<file path="config.mk">
export PLATFORM = asap7
export DESIGN_NAME = ring_input_buffer
export DESIGN_NICKNAME = d
export VERILOG_FILES = /design/src/rtl/ring_input_buffer.sv
export SDC_FILE = /design/constraint.sdc
export NUM_CORES = 1
export LEC_CHECK = 0
export BUFFER_PORTS_ARGS = -buffer_cell BUFx2_ASAP7_75t_R
export CORE_ASPECT_RATIO = 0.8
export CORE_UTILIZATION = 35
export CORNER = BC
export CTS_BUF_LIST = BUFx16f_ASAP7_75t_R
export DETAILED_ROUTE_END_ITERATION = 10
export PLACE_DENSITY = 0.61
export REMOVE_ABC_BUFFERS = 1
export SETUP_SLACK_MARGIN = 40.0
export SLEW_MARGIN = 20
export SYNTH_ARGS = -nofsm -noshare
export SYNTH_HDL_FRONTEND = slang
export SYNTH_SLANG_ARGS = --single-unit
</file>
<file path="constraint.sdc">
# times in ps, capacitances in fF
create_clock -name clk -period 681 [get_ports clk]
set_input_delay 34.05 -clock clk [delete_from_list [all_inputs] [get_ports clk]]
set_output_delay 34.05 -clock clk [all_outputs]
set_load 0.5 [all_outputs]
</file>
<file path="src/rtl/ring_input_buffer.sv">
// Input staging buffer for one ring router output port: high-priority ring slots and low-priority injection slots.
// Define RING_BUF_STATS_EN to add saturating drop/accept statistics counters.
module ring_input_buffer #(
   parameter int PACKET_SIZE = 49,
   parameter int BUFFER_SIZE = 4
) (
   input  logic                                    clk,
   input  logic                                    rst,
   input  logic [PACKET_SIZE-1:0]                  ring_in_packet,
   input  logic [15:0]                             ring_in_route_info,
   output logic                                    ring_full,
   output logic                                    ring_drop,
   input  logic                                    inj_valid,
   output logic                                    inj_ready,
   input  logic [PACKET_SIZE-1:0]                  inj_packet,
   input  logic [15:0]                             inj_route_info,
   output logic [BUFFER_SIZE-1:0][PACKET_SIZE-1:0] buffer_high_prior,
   output logic [BUFFER_SIZE-1:0][15:0]            buffer_high_prior_route_info,
   output logic [BUFFER_SIZE-1:0][PACKET_SIZE-1:0] buffer_low_prior,
   output logic [BUFFER_SIZE-1:0][15:0]            buffer_low_prior_route_info,
   input  logic [15:0]                             out_packet_pos,
   input  logic                                    out_packet_pos_valid,
   input  logic                                    out_packet_pos_in_high,
   output logic [$clog2(BUFFER_SIZE):0]            high_count,
   output logic [$clog2(BUFFER_SIZE):0]            low_count
`ifdef RING_BUF_STATS_EN
   ,
   output logic [15:0]                             ring_drop_cnt,
   output logic [15:0]                             inj_accept_cnt
`endif
);

   localparam int IW = $clog2(BUFFER_SIZE);
   localparam int CW = IW + 1;

   logic [BUFFER_SIZE-1:0] high_occ;
   logic [BUFFER_SIZE-1:0] low_occ;
   logic [BUFFER_SIZE-1:0] high_rel;
   logic [BUFFER_SIZE-1:0] low_rel;
   logic [BUFFER_SIZE-1:0] ring_avail;
   logic [IW-1:0]          rel_idx;
   logic [IW-1:0]          ring_idx;
   logic [IW-1:0]          inj_idx;
   logic                   ring_found;
   logic                   inj_found;
   logic                   ring_arrival;
   logic                   ring_wr;
   logic                   ring_discard;
   logic                   inj_wr;
   logic                   high_eff_rel;
   logic                   low_eff_rel;
   logic [15:0]            ts_cnt;
   logic [PACKET_SIZE-1:0] inj_stamped;
   logic [15:0]            unused_pos_bits;

   assign unused_pos_bits = out_packet_pos;
   assign rel_idx         = out_packet_pos[IW-1:0];
   assign ring_arrival    = ring_in_packet[PACKET_SIZE-1];

   // A released slot may be refilled by a ring arrival in the same cycle, but injection
   // only looks at current occupancy so inj_ready never depends on the allocator grant.
   always_comb begin
      high_rel   = '0;
      low_rel    = '0;
      ring_found = 1'b0;
      ring_idx   = '0;
      inj_found  = 1'b0;
      inj_idx    = '0;
      for (int i = 0; i < BUFFER_SIZE; i++) begin
         high_occ[i] = buffer_high_prior[i][PACKET_SIZE-1];
         low_occ[i]  = buffer_low_prior[i][PACKET_SIZE-1];
      end
      high_rel[rel_idx] = out_packet_pos_valid & out_packet_pos_in_high;
      low_rel[rel_idx]  = out_packet_pos_valid & ~out_packet_pos_in_high;
      ring_avail = ~high_occ | high_rel;
      for (int i = BUFFER_SIZE - 1; i >= 0; i--) begin
         if (ring_avail[i]) begin
            ring_found = 1'b1;
            ring_idx   = IW'(i);
         end
         if (!low_occ[i]) begin
            inj_found = 1'b1;
            inj_idx   = IW'(i);
         end
      end
      inj_stamped                  = inj_packet;
      inj_stamped[PACKET_SIZE-1]   = 1'b1;
      inj_stamped[47:32]           = ts_cnt;
   end

   assign ring_wr      = ring_arrival & ring_found;
   assign ring_discard = ring_arrival & ~ring_found;
   assign inj_ready    = inj_found;
   assign inj_wr       = inj_valid & inj_found;
   assign high_eff_rel = |(high_rel & high_occ);
   assign low_eff_rel  = |(low_rel & low_occ);
   assign ring_full    = &high_occ;

   // Release is applied before the write so a ring arrival into a just-granted slot wins.
   always_ff @(posedge clk) begin
      if (rst) begin
         buffer_high_prior            <= '0;
         buffer_high_prior_route_info <= '0;
         buffer_low_prior             <= '0;
         buffer_low_prior_route_info  <= '0;
         high_count                   <= '0;
         low_count                    <= '0;
         ts_cnt                       <= '0;
         ring_drop                    <= 1'b0;
      end else begin
         ts_cnt    <= ts_cnt + 16'd1;
         ring_drop <= ring_discard;
         if (|high_rel) begin
            buffer_high_prior[rel_idx]            <= '0;
            buffer_high_prior_route_info[rel_idx] <= '0;
         end
         if (|low_rel) begin
            buffer_low_prior[rel_idx]            <= '0;
            buffer_low_prior_route_info[rel_idx] <= '0;
         end
         if (ring_wr) begin
            buffer_high_prior[ring_idx]            <= ring_in_packet;
            buffer_high_prior_route_info[ring_idx] <= ring_in_route_info;
         end
         if (inj_wr) begin
            buffer_low_prior[inj_idx]            <= inj_stamped;
            buffer_low_prior_route_info[inj_idx] <= inj_route_info;
         end
         high_count <= high_count + CW'(ring_wr) - CW'(high_eff_rel);
         low_count  <= low_count + CW'(inj_wr) - CW'(low_eff_rel);
      end
   end

`ifdef RING_BUF_STATS_EN
   // Statistics saturate rather than wrap so a long run never reports a small number.
   always_ff @(posedge clk) begin
      if (rst) begin
         ring_drop_cnt  <= '0;
         inj_accept_cnt <= '0;
      end else begin
         if (ring_discard && ring_drop_cnt != 16'hFFFF)
            ring_drop_cnt <= ring_drop_cnt + 16'd1;
         if (inj_wr && inj_accept_cnt != 16'hFFFF)
            inj_accept_cnt <= inj_accept_cnt + 16'd1;
      end
   end
`endif

endmodule

</file>
[Yosys cells after proc, flatten, opt, wreduce, memory -nomap -nowiden]
Cells that the tools add are included.
Storage, ports and cells
  bits in registers: 543
  bits of input ports: 151
  logic and storage cells: 104
Operators by class
  add/sub/neg operators: 5
  magnitude comparators: 6
  multiplexer cells: 46
  bitwise logic cells: 19
  reductions and logical operators: 8
Operator list (count)
  196-bit two-way mux: 6
  196-bit bitwise AND: 2
  196-bit bitwise mux: 2
  64-bit two-way mux: 6
  49-bit demux with 2-bit select: 3
  196-bit inverter: 1
  49-bit two-way mux: 3
  64-bit bitwise AND: 2
  64-bit bitwise mux: 2
  16-bit demux with 2-bit select: 3
  64-bit inverter: 1
  16-bit two-way mux: 3
  16-bit by 1-bit adder with 16-bit output (second input constant): 1
  4-bit bitwise AND: 4
  2-bit two-way mux: 8
  4-bit OR reduction: 4
  2-bit by 3-bit less-than comparator with 1-bit output (second input constant): 3
  1-bit two-way mux: 9
  3-bit by 1-bit adder with 3-bit output: 2
  2-bit by 1-bit greater-or-equal comparator with 1-bit output (second input constant): 3
  3-bit by 1-bit subtractor with 3-bit output: 2
  1-bit bitwise AND: 5
  4-bit inverter: 1
  4-bit OR: 1
  4 further kinds: 7

[Longest topological paths before layout]
Gate-level depths: netlist of the first run.
  word-level depth: 16
  mapped depth: 10
  gate-level depth less buffers: 9

[Worst setup path before layout of the first run]
No wires, ideal clock.
  kind: input -> register
  from: input out_packet_pos[1]
  to: register high_count[2]
  data arrival time: 246.8 ps
  required time: 666.0 ps
  path slack: 419.1 ps
  cell stages on the path: 10
  path buffers: 1
  cells stage by stage: BUFx4f > AND3x4 > OA211x2 > AO221x1 > XNOR2x2 > AND2x2 > FAx1 > XNOR2x2 > XNOR2x2 > AND2x2
Between the ends
  cells in the longest elaborated chain, start to end: 13
  elaborated cells between the ends (all ways): 16
Ends and longest elaborated chain
  start: declaration: line 21  | input logic [15:0] out_packet_pos,
  2-bit by 3-bit less-than comparator with 1-bit output (implied by the code) / 2-bit by 1-bit greater-or-equal comparator with 1-bit output (equally long branches): line 73  | high_rel[rel_idx] = out_packet_pos_valid & out_packet_pos_in_high;
  1-bit logical AND (implied by the code): line 73
  1-bit two-way mux (implied by the code): line 73
  1-bit demux with 2-bit select (*): line 73
  4-bit bitwise AND (no line) (*)
  4-bit OR: line 75  | ring_avail = ~high_occ | high_rel;
  1-bit two-way mux (4 in a row): line 77  | if (ring_avail[i]) begin
  1-bit bitwise AND: line 91  | assign ring_wr = ring_arrival & ring_found;
  3-bit by 1-bit adder with 3-bit output: line 129  | high_count <= high_count + CW'(ring_wr) - CW'(high_eff_rel);
  3-bit by 1-bit subtractor with 3-bit output (*): line 129
  end signal: assignment: line 129
  end: declaration: line 24  | output logic [$clog2(BUFFER_SIZE):0] high_count,
Mark *: on every way between the ends. The rest lies on a longest branch, timed or not.
A chain may end at the register's enable or synchronous reset.

[Worst setup path in the final report of the first run]
  from: register buffer_low_prior[146] (netlist bit)
  to: register buffer_low_prior_route_info[34] (netlist bit)
Between the ends
  cells in the longest elaborated chain, start to end: 9
  elaborated cells between the ends (all ways): 14
Ends and longest elaborated chain
  start: declaration: line 19  | output logic [BUFFER_SIZE-1:0][PACKET_SIZE-1:0] buffer_low_prior,
  start signal: indexed assignment: line 126  | buffer_low_prior[inj_idx] <= inj_stamped;
  2-bit two-way mux (3 in a row): line 81  | if (!low_occ[i]) begin
  2-bit by 3-bit less-than comparator with 1-bit output (implied by the code) / 2-bit by 1-bit greater-or-equal comparator with 1-bit output (equally long branches): line 127  | buffer_low_prior_route_info[inj_idx] <= inj_route_info;
  1-bit logical AND (implied by the code): line 127
  16-bit two-way mux (implied by the code): line 127
  16-bit demux with 2-bit select: line 127
  64-bit bitwise mux: line 127
  64-bit two-way mux (*): line 125  | if (inj_wr) begin
  end signal: indexed assignment: line 127
  end: declaration: line 20  | output logic [BUFFER_SIZE-1:0][15:0] buffer_low_prior_route_info,
Marked as above.

==> impl.org, run 1 <==
** Run status
- Result of the run :: finished clean

** Critical path
- Worst r2r path cells :: 6
- STA puts the critical path data arrival time at 407 ps.
- Maximum fanout along the worst path :: 31
- Setup slack on the worst reg-to-reg path comes out at 331 ps.
- Worst reg2reg path endpoint :: buffer_low_prior_route_info[34]
- WS Path Type :: register to register
- Capturing element type of the critical path :: register
- The startpoint identified for the worst register-to-register timing path is buffer_low_prior[146].
- Required time of the critical path :: 738 ps
- STA classifies the critical path startpoint as a register.

** Route
- The first routing iteration left 510 violations.
- The routed layout has 27.6k vias.
- Final routed wire length divided by cell count :: 2.63 µm
- In the detailed route, the total length drawn on M4 is 929 µm.
- Using the TritonRoute via totals, the vias-per-cell ratio works out to 6.97.
- The routed design has 10400 µm of wire.
- In this run the remaining antenna-violating nets after routing total 0.
- The routed design uses 5060 µm of M3 wire.
- Length of the first detailed-routing pass in iterations :: 4
- In the final routing, the length of wire on M2 measures 3870 µm.
- After detailed routing, the number of remaining DRC violations is 0.

** STA
- For this run, the top clock speed supported by timing is 2850 MHz.
- Final setup TNS :: 0 ps
- Setup repair after global routing left no endpoint under its margin.
- Post-route worst setup slack :: 331 ps
- Max_slew headroom :: 16.3%
- Final Hold Viols :: 0
- Slew Limit Fails :: 0
- Crit path time final :: 350 ps
- Clock skew on the completed layout was measured at 7.06 ps.
- After layout, the worst path uses 51.5% of the clock period.
- Final setup viols :: 0
- For the pin with the worst max-slew slack, the measured transition is 268 ps.

** Synth
- In this run the mean area of a mapped cell was 0.122 µm².
- Most area-hungry cell type in the Yosys netlist :: DFFHQNx1
- In this run the cell area of the synthesized design comes to 357 µm².
- The share of the Yosys chip area taken by registers is 44.4%.
- For this run, the number of Yosys warnings is 1.
- Total of flip-flops plus latches after synthesis :: 543
- The share of synthesized area in the top cell type comes to 44.4%.
- The cell count after synthesis came out at 2933.
- By area the synthesized netlist is led by DFFHQNx1 (44%), INVx1 (7.1%), NOR2x1 (6.1%).
- In this run, distinct cell masters in the synthesized netlist total 35.

** Hold path
- HP Class :: input port to register
- The startpoint identified for the worst hold timing path is inj_route_info[4].
- Hold depth :: 4
- The path with the worst hold slack has its endpoint at buffer_low_prior_route_info[52].

** Place
- Placed Instances :: 3639
- At the end of routability-driven placement, the weighted congestion stood at 0.570.
- OpenSTA, run right after detailed placement, puts the worst setup slack at 266 ps.
- Placed wire-length estimate after detailed placement :: 7010 µm
- PortBufs :: 648

** Layout
- Synthesis-to-finish area growth :: 20.8%
- Once layout is complete, the utilization of the core stands at 42.6%.
- At the end of the flow, the number of nets in the layout was 3834.
- Of the cells placed in the final design, the portion with a size suffix greater than 1 is 41.0%.
- Count of inserted antenna diode cells :: 0
- Number of cells in the finished layout apart from fillers :: 3962

** Floorplan
- The die is 30.6 µm tall.
- Initial Utilization :: 35.3%
- I/O pin cnt :: 680
- Measured along the x axis, the die boundary spans 37.7 µm.
- Area enclosed by the die boundary :: 0.00115 mm²
- The core region is 0.00101 mm².
- Site Rows :: 105

** Global routing
- Overflow left after global routing :: 0
- Global routing used 10.4% of the available tracks across all layers.
- Entering global routing, the biggest net connects 114 pins.
- The number of global-route vias before repair was 24.8k.
- The first global-routing pass estimated 15000 µm of wire.

** Pwr
- Share of power burned in registers :: 50.6%
- Net switching is 26.0% of the power.
- The analysis attributes to cell leakage a power of 283 nW.
- Relative contribution of the clock network to total power :: 36.0%
- Internal power summed over all cells :: 1.85 mW
- Gate power share :: 13.3%
- Areal power density over the cells :: 5820 mW/mm²
- Maximum VDD drop :: 2.40 mV
- Switching power :: 653 µW

** Clock network
- The tree is rooted in a BUFx16f.
- TritonCTS clock tree :: done
- Once the clock tree was built, the setup fixing pass inserted 0 buffers.
- Number of cells upsized or downsized after cts :: 0
- Counting along the longest clock path gives a buffer depth of 3.
- Clock-pin slew was measured on the worst setup and hold paths at 15 ps.
- Total clock buffers created by CTS :: 29
- Clock tree synthesis found a total of 543 sinks.
- In this run the number of H-tree levels came out at 1.
- Post-CTS Hold Fix Bufs :: 260
- The clock reaches the later pin of the worst-skew pair after 64 ps.

** Run
- Reported max-cap violation count :: 0
[area by class of cell]
cell class,instances,area [µm²]
Clock inverter,16,1.31
Multi-Input combinational cell,1573,155
Clock buffer,33,10.6
Sequential cell,543,158
Timing Repair Buffer,951,72.6
Inverter,583,25.5
Fill cell,5157,579
Tap cell,263,7.67
[worst max-delay path: stages, from the launching register on]
cell	delay, ps
DFFHQNx1	49
INVx1	19
OR4x1	94
NAND2x2	84
BUFx16f	33
OA21x2	25
NOR2x1	7
[stage by stage]
stage          total power, mW  instance area, µm²  hold slack [ps]
6_report                  2.51                 431             5.56
3_3_place_gp              1.61                 397             44.5
3_5_place_dp              1.61                 397             44.5
4_1_cts                   2.51                 427           0.0194
5_1_grt                   2.56                 431             1.71
2_1_floorplan             1.50                 338             28.8
[Yosys cell counts (all sizes together)]
library cell / number
INV: 583
DFFHQN: 543
NOR2: 247
BUF: 234
NAND2: 221
OA21: 184
AND2: 180
AND3: 140
OR3: 140
AO21: 137
AOI21: 114
OAI22: 96
AND4: 69
OR4: 10
OAI21: 7
XNOR2: 7
XOR2: 7
OA211: 3
AND5: 2
FA: 2
OR5: 2
AO221: 1
AOI211: 1
OA222: 1
OA31: 1
OR2: 1
[cells by family (layout without fill, tap and decap cells)]
logic type | count (synthesis) | in the layout | synth area share (%)
fa+ha+maj | 2 | 2 | 0.114
flops | 543 | 543 | 44.4
xor+xnor | 14 | 14 | 0.630
simple gates | 1012 | 1012 | 25.3
compound gates | 545 | 545 | 17.3
buf+inv | 817 | 1583 | 12.3
[flip-flops by register name, indices dropped and copies added, names as in the netlist]
| register | cells |
|---|---|
| buffer_high_prior | 196 |
| buffer_high_prior_route_info | 64 |
| buffer_low_prior | 196 |
| buffer_low_prior_route_info | 64 |
| high_count | 3 |
| low_count | 3 |
| ring_drop | 1 |
| ts_cnt | 16 |
[layer usage]
layer	vias to the layer above	track usage (%)	part of all wire, %
M4	558	3.04	8.9
M6	0	0.0375	0.029
M5	2	2.95	5.4
M1	10600	-	-
M2	14800	23.1	37
M3	1666	21.5	49
M7	-	0	0
[cell usage in the layout, fill, tap and decap left out, types with 6 or more instances in the layout]
cell / netlist / final
INVx3: 0 / 6
INVx2: 1 / 9
XNOR2x2: 7 / 7
AO21x2: 120 / 122
BUFx6f: 10 / 6
NOR2x1: 247 / 247
AND3x1: 138 / 137
OR3x1: 140 / 140
BUFx2: 202 / 911
OA21x2: 184 / 184
INVx1: 582 / 582
XOR2x2: 7 / 7
NAND2x1: 220 / 217
AOI21x1: 114 / 114
BUFx16f: 0 / 43
AND4x1: 69 / 68
AND2x2: 178 / 178
OR4x1: 10 / 10
AO21x1: 17 / 15
OAI21x1: 7 / 7
DFFHQNx1: 543 / 543
OAI22x1: 96 / 96
BUFx3: 13 / 24
[power groups by stage]
stage | registers (mW) | clock network [mW] | logic, mW
6_report | 1.27 | 0.903 | 0.335
3_3_place_gp | 1.31 | 0 | 0.295
4_1_cts | 1.27 | 0.912 | 0.329
2_1_floorplan | 1.31 | 0 | 0.192
3_5_place_dp | 1.31 | 0 | 0.295
5_1_grt | 1.27 | 0.942 | 0.349
[worst max path at each step]
stage,from,to,slack [ps]
5_1_grt,buffer_low_prior[146],buffer_low_prior[113],323
3_3_place_gp,out_packet_pos_in_high,buffer_high_prior[147],269
6_report,buffer_low_prior[146],buffer_low_prior_route_info[34],331
4_1_cts,buffer_low_prior[146],buffer_low_prior_route_info[34],314
3_5_place_dp,out_packet_pos_in_high,buffer_high_prior[149],266
2_1_floorplan,rst,ts_cnt[13],15
(Power assumes the default switching activity.)
==> run 2, diff against run 1 <==
clock period = 346 ps   (was 681 ps; I/O delays follow)
==> impl.org, run 2 (synthesis results as in run 1) <==
** STA
- Final worst-path cycle share :: 81.2%
- At the pin with the least slew margin, the transition time is 293 ps.
- Highest Clock Rate :: 3560 MHz
- In the post-route analysis, the smallest setup slack over all paths is 65.0 ps.
- Setup repair after global routing left no endpoint under its margin.
- Setup violations remaining at the end of the flow were counted as 0.
- Crit path time final :: 281 ps
- Max_slew headroom :: 8.53%
- Slew Limit Fails :: 0
- Clock Skews :: 7.42 ps
- Worst slack on hold paths :: 2.31 ps
- Final Hold Viols :: 0

** Route
- After detailed routing, the average wire length per cell comes to 2.55 µm.
- Summed over all layers, the routed wires come to 10900 µm.
- The detail route stage leaves a number of antenna-violating nets equal to 0.
- Detailed-route DRC error count :: 0
- After the first detailed-routing iteration, the DRC count stood at 554.
- Via Count :: 29.2k
- Dividing the detail-routed via count by the number of cells gives 6.86.
- Length of the first detailed-routing pass in iterations :: 4

** Floorplan
- Site Rows :: 105
- The core region is 0.00101 mm².
- 680 I/O pins were placed.
- Chip Width :: 37.7 µm
- Area enclosed by the die boundary :: 0.00115 mm²
- Initial Utilization :: 35.3%
- Chip Height :: 30.6 µm

** Critical path
- Crit path buf inv count :: 2
- WS Path Type :: register to register
- Of all nets on the critical path, the largest fanout is 29.
- Required time of the critical path :: 404 ps
- Capturing element type of the critical path :: register
- Signal arrival time at the worst endpoint :: 339 ps
- Cell type group with the largest total delay on the critical path :: simple AND/OR/NAND/NOR gates
- The worst setup path is launched from a register.
- Traced cell by cell, the critical path runs through INVx2 > AND3x2 > OR2x2 > BUFx3 > OA21x2 > NOR2x1.
- Slowest stage delay, CP :: 58 ps
- Critical-path cell with the highest stage delay :: OR2x2

** Layout
- Count of inserted antenna diode cells :: 0
- Most frequent cells in the layout :: BUFx2 (1163), INVx1 (583), DFFHQNx1 (543)
- Fraction of layout instances using a drive strength above 1 :: 45.3%
- Area used by multi-input combinational logic :: 155 µm²
- The final layout contains 4124 nets.
- Leading cell type in the layout, fill and taps excluded :: BUFx2
- Counting the fill cells in the layout gives 5181.
- Number of cells in the finished layout apart from fillers :: 4255
- Synthesis-to-finish area growth :: 26.6%
- Final Cell Area :: 451 µm²
- The sequential cells in the finished layout cover a total of 158 µm².
- In the final layout, the registers with the most flip-flops are buffer_high_prior (196), buffer_low_prior (196).

** Place
- Minimum setup slack after placement :: 69.8 ps
- Once placement finished, the instance area stood at 402 µm².
- The count of buffers added on input and output ports is 648.
- The congestion estimate from routability-driven global placement came to 0.565.
- Once detailed placement completed, the half-perimeter wirelength came to 7540 µm.
- Once placement completed, the tool counted placed cells totaling 3687.

** Clock network
- CTS H-tree lvls :: 1
- Clk buf depth :: 3
- Number of cells upsized or downsized after cts :: 0
- Clock transition at path regs :: 17 ps
- Clock sink count :: 543
- Clock latency on the worst-skew pair, taken at its later pin, is 67 ps.
- The cell sitting at the root of the clock tree is a BUFx16f.
- TritonCTS built the clock tree.
- Total clock buffers created by CTS :: 28

** Pwr
- PnR Total Power :: 4.93 mW
- Areal power density over the cells :: 10900 mW/mm²
- For this design the static power due to leakage is 302 nW.
- The worst-case IR drop observed on VDD is 5.77 mV.

** Global routing
- In the global route stage, M2 resource usage came out at 24.2%.
- Global Route M3 Usage :: 22.1%
- Most utilized layer in the global route result :: M2
- Largest net degree at the start of global routing :: 66
- Global routing used 3.65% of the available M4 tracks.
- The first global-routing pass estimated 15800 µm of wire.
- The number of global-route vias before repair was 26.5k.
- In the global route stage, overall resource usage came out at 10.9%.
- Overflow left after global routing :: 0

** Hold path
- The min-delay analysis places its worst path in the category input port to register.

** Run status
- The run finished with clean final reports.

** Run
- Reported max-cap violation count :: 0
[run 2: changes by cell type in the layout (fill, tap and decap cells not counted), sizes merged]
cell	delta
BUF	+289
INV	+3
CKINVDC	+1
[run 2: per-layer routing]
metal  wire length (µm)  part of all wire (%)
M2                 4000                    37
M3                 5180                    48
M4                 1090                    10
M5                  593                   5.5
M6                    5                 0.046
M7                    0                     0
[run 2: timing repair]
item                                   CTS  global route
hold buffers                           516             0
endpoints found under the hold margin  472             0
setup buffers                            0             0
[run 2: stage by stage]
stage / util, % / setup TNS, ps
floorplan: - / -90123
global placement: 39.8 / 0
detailed placement: 39.8 / 0
CTS: 44.6 / 0
global route: 44.7 / 0
finish: 44.7 / 0
[run 2: worst min-delay path, stage by stage]
cell     delay (ps)
BUFx2            11
BUFx2            12
BUFx2            16
INVx1             7
OAI22x1           6
AND2x2           13
[run 2: power by group]
part	switching, mW	internal, mW
clock	0.884	0.846
sequential	0.0428	2.45
combinational	0.374	0.327
[run 2: final cells by class]
class | instances | area share, %
tap | 263 | 1.70
inverter | 583 | 5.66
timing repair buffer | 1242 | 20.7
sequential | 543 | 35.1
multi-input combinational | 1573 | 34.3
clock inverter | 20 | 0.404
clock buffer | 31 | 2.20
[run 2: path summary, 6_finish.rpt]
| path | start | to | slack [ps] | cells past startpoint |
|---|---|---|---|---|
| min | inj_route_info[6] | buffer_low_prior_route_info[6] | 2 | 6 |
| min reg2reg | buffer_high_prior[55] | buffer_high_prior[55] | 45 | 2 |
| max | buffer_low_prior[48] | buffer_low_prior[78] | 65 | 6 |
| max reg2reg | buffer_low_prior[48] | buffer_low_prior[78] | 65 | 6 |
==> run 3, diff against run 2 <==
ABC_AREA = 1   (was unset)
clock period = 268 ps   (was 346 ps; I/O delays follow)
==> impl.org, run 3 <==
** Run status
- Result of the run :: finished clean

** Critical path
- Data arrives at the worst endpoint at 301 ps.
- Maximum fanout along the worst path :: 64
- In this run the critical register-to-register path is captured at buffer_low_prior_route_info[10].
- For the worst flop-to-flop path, the logic depth is 6.
- The worst setup path is captured at a register.
- Required time of the critical path :: 328 ps
- Flop2flop setup slack :: 27 ps
- In this run the critical register-to-register path is launched from buffer_low_prior[48].
- WS Path Type :: register to register
- Critical path startpoint category :: register

** Synth
- Cell area after synthesis :: 338 µm²
- Most area-hungry cell type in the Yosys netlist :: DFFHQNx1
- Distinct cells, synth :: 30
- Syn. warnings :: 1
- Leading cell types by count after synthesis :: INVx1 (618), DFFHQNx1 (543), AO21x1 (522)
- INVx1 is the most common cell in the netlist.
- Per-instance average area after synthesis :: 0.122 µm²
- The top cell type by area accounts for 46.8% of the synthesized area.
- Dominant synthesized flop cell :: DFFHQNx1
- In the post-synthesis netlist, the biggest area contributors are DFFHQNx1 (47%), AO21x1 (13%), OA211x2 (8.8%).
- Fraction of registers with async set or reset after synthesis :: 0%
- In this run, synthesis produced a sequential element count of 543.
- Sequential-to-total area share from yosys stat :: 46.8%
- Gate count of the mapped netlist :: 2766

** Pwr
- Power spread over the standard cell area amounts to 14900 mW/mm².
- For this design the static power due to leakage is 284 nW.
- Across the VDD grid, the largest voltage drop is 7.22 mV.

** Layout
- Cells with a size suffix above 1 make up 42.6% of the layout.
- Most frequent cells in the layout :: BUFx2 (1118), INVx1 (619), DFFHQNx1 (543)
- The sequential cells in the finished layout cover a total of 158 µm².
- Number of cells in the finished layout apart from fillers :: 4050
- Leading cell type in the layout, fill and taps excluded :: BUFx2
- Synthesis-to-finish area growth :: 27.3%
- The filler cells instantiated in the layout total 4703.
- Final Cell Area :: 431 µm²
- Count of inserted antenna diode cells :: 0
- In the final layout, the registers with the most flip-flops are buffer_high_prior (196), buffer_low_prior (196).
- Fraction of the core area covered by cells at the end of the flow :: 45.0%
- Area used by multi-input combinational logic :: 135 µm²
- Final net count :: 3929

** Global routing
- Overflow left after global routing :: 0
- Entering global routing, the biggest net connects 82 pins.
- First-pass GRT wire length :: 15100 µm
- The number of global-route vias before repair was 25.3k.
- For this run, the total global-route usage over all layers was measured as 10.8%.

** Clock network
- The later pin in the worst-skew pair is clocked with a latency of 70 ps.
- CTS H-tree lvls :: 1
- The root buffer cell chosen for the clock tree is BUFx16f.
- Clock transition at path regs :: 18 ps
- Total clock buffers created by CTS :: 29
- TritonCTS clock tree :: done
- Clk buf depth :: 3
- For this design, the sink count on the clock tree is 543.

** Floorplan
- The initial utilization of the core area, before any placement, comes to 35.4%.
- Area of the core :: 956 µm²
- Site Rows :: 102
- I/O pin cnt :: 680
- Area enclosed by the die boundary :: 0.00110 mm²
- Chip Width :: 36.8 µm
- Chip Height :: 29.8 µm

** Route
- The count of nets left with antenna violations once routing finished came out at 0.
- The final layout contains routed wiring with a total length of 10400 µm.
- Iteration-0 DRC Markers :: 718
- Length of the first detailed-routing pass in iterations :: 6
- Across all layers, the routed design uses 28.8k vias.
- Detailed-route DRC error count :: 0
- Routed via count divided by cell count :: 7.11
- After detailed routing, the average wire length per cell comes to 2.57 µm.

** STA
- The number of max-slew violations in the final report was 0.
- For the pin with the worst max-slew slack, the measured transition is 269 ps.
- Setup repair after global routing could not meet its margin everywhere.
- Clock skew on the completed layout was measured at 12.3 ps.
- Static timing analysis puts the maximum clock frequency at 4150 MHz.
- Setup violations remaining at the end of the flow were counted as 0.
- The worst pin sits at a relative slew slack of 16.1%.
- Final Hold Viols :: 0
- In the finished design, the share of the clock period the worst path needs comes to 90.0%.
- For the finished layout, the period the worst path requires is 241 ps.
- Hold is met by 4.52 ps.

** Hold path
- Worst Hold Launch :: ring_in_packet[31]
- Along the worst hold path, the cell count comes to 5.
- The path with the worst hold slack has its endpoint at buffer_high_prior[31].
- HP Class :: input port to register

** Place
- Placed wire-length estimate after detailed placement :: 6990 µm
- The number of placed instances, taps included, is 3518.
- PortBufs :: 648
- GP Congestion :: 0.582
- In this run the cell area measured after placement is 384 µm².

** Run
- Max-cap violations in this run came to 0.
[run 3: cell types whose count changed after synthesis, moves of 16 or more]
cell     before  now
NAND2x1     220  158
AO22x1        0   64
AND2x2      178   72
OA211x2       3  256
INVx1       582  618
BUFx2       202  186
AND4x1       69    5
OA21x2      184   13
OAI22x1      96    2
AOI21x1     114   76
OR3x1       140    1
AO21x2      120    0
AO21x1       17  522
NOR2x1      247   40
[run 3: what timing repair did]
item,4_1_cts,5_1_grt
endpoints found under the setup margin,1,100
setup buffers,4,9
resized for setup,1,11
pin swaps,1,14
endpoints found under the hold margin,458,0
hold buffers,470,0
[run 3: power breakdown]
group | internal [mW] | total, mW | switching (mW)
combinational | 0.531 | 1.02 | 0.487
clock | 1.02 | 2.13 | 1.11
sequential | 3.21 | 3.25 | 0.0395
total | 4.77 | 6.40 | 1.64
[run 3: logic make-up after synthesis]
family | share of synthesized area, %
buffers and inverters | 13.4
AO/OA/AOI/OAI | 28.3
XOR/XNOR | 0.0948
AND/OR/NAND/NOR | 11.3
flip-flops | 46.8
adder cells (fa/ha/maj) | 0.121
[run 3: final cells by class]
cell class	instances	share of cell area [%]
Clock buffer	29	2.16
Clock inverter	20	0.335
Inverter	627	6.43
Multi-Input combinational cell	1374	31.4
Sequential cell	543	36.8
Tap cell	256	1.73
Timing Repair Buffer	1201	21.2
[run 3: per-stage QoR]
| stage | setup slack (ps) | TNS (ps) | power (mW) |
|---|---|---|---|
| CTS | 40.9 | 0 | 6.41 |
| detailed placement | 16.4 | 0 | 4.21 |
| global placement | 15.6 | 0 | 4.21 |
| global route | 36.5 | 0 | 6.54 |
| floorplan | -528 | -236453 | 4.00 |
| finish | 26.9 | 0 | 6.40 |
[run 3: how the worst max path moves through the flow]
| stage | from | slack, ps | endpoint | cells past startpoint |
|---|---|---|---|---|
| floorplan | rst | -528 | buffer_high_prior[0] | 2 |
| global placement | out_packet_pos_valid | 16 | low_count[2] | 12 |
| detailed placement | out_packet_pos_valid | 16 | low_count[2] | 12 |
| CTS | buffer_low_prior[48] | 41 | low_count[2] | 11 |
| global route | buffer_high_prior[146] | 36 | buffer_high_prior[151] | 8 |
| finish | buffer_low_prior[48] | 27 | buffer_low_prior_route_info[10] | 6 |
[run 3: metal layers]
metal | vias up | wire, µm | track usage [%] | part of all wire, %
M7 | - | 0 | 0 | 0
M5 | 0 | 273 | 1.50 | 2.6
M3 | 2133 | 4430 | 19.5 | 43
M1 | 10900 | - | - | -
M4 | 346 | 1650 | 6.45 | 16
M6 | 0 | 0 | 0 | 0
M2 | 15400 | 4050 | 25.9 | 39
[run 3: worst max-delay path, stage by stage (launching register included)]
cell      delay (ps)
DFFHQNx1          42
BUFx3             21
AND2x4            24
INVx1             11
BUFx6f            23
OA211x2           50
BUFx2             15
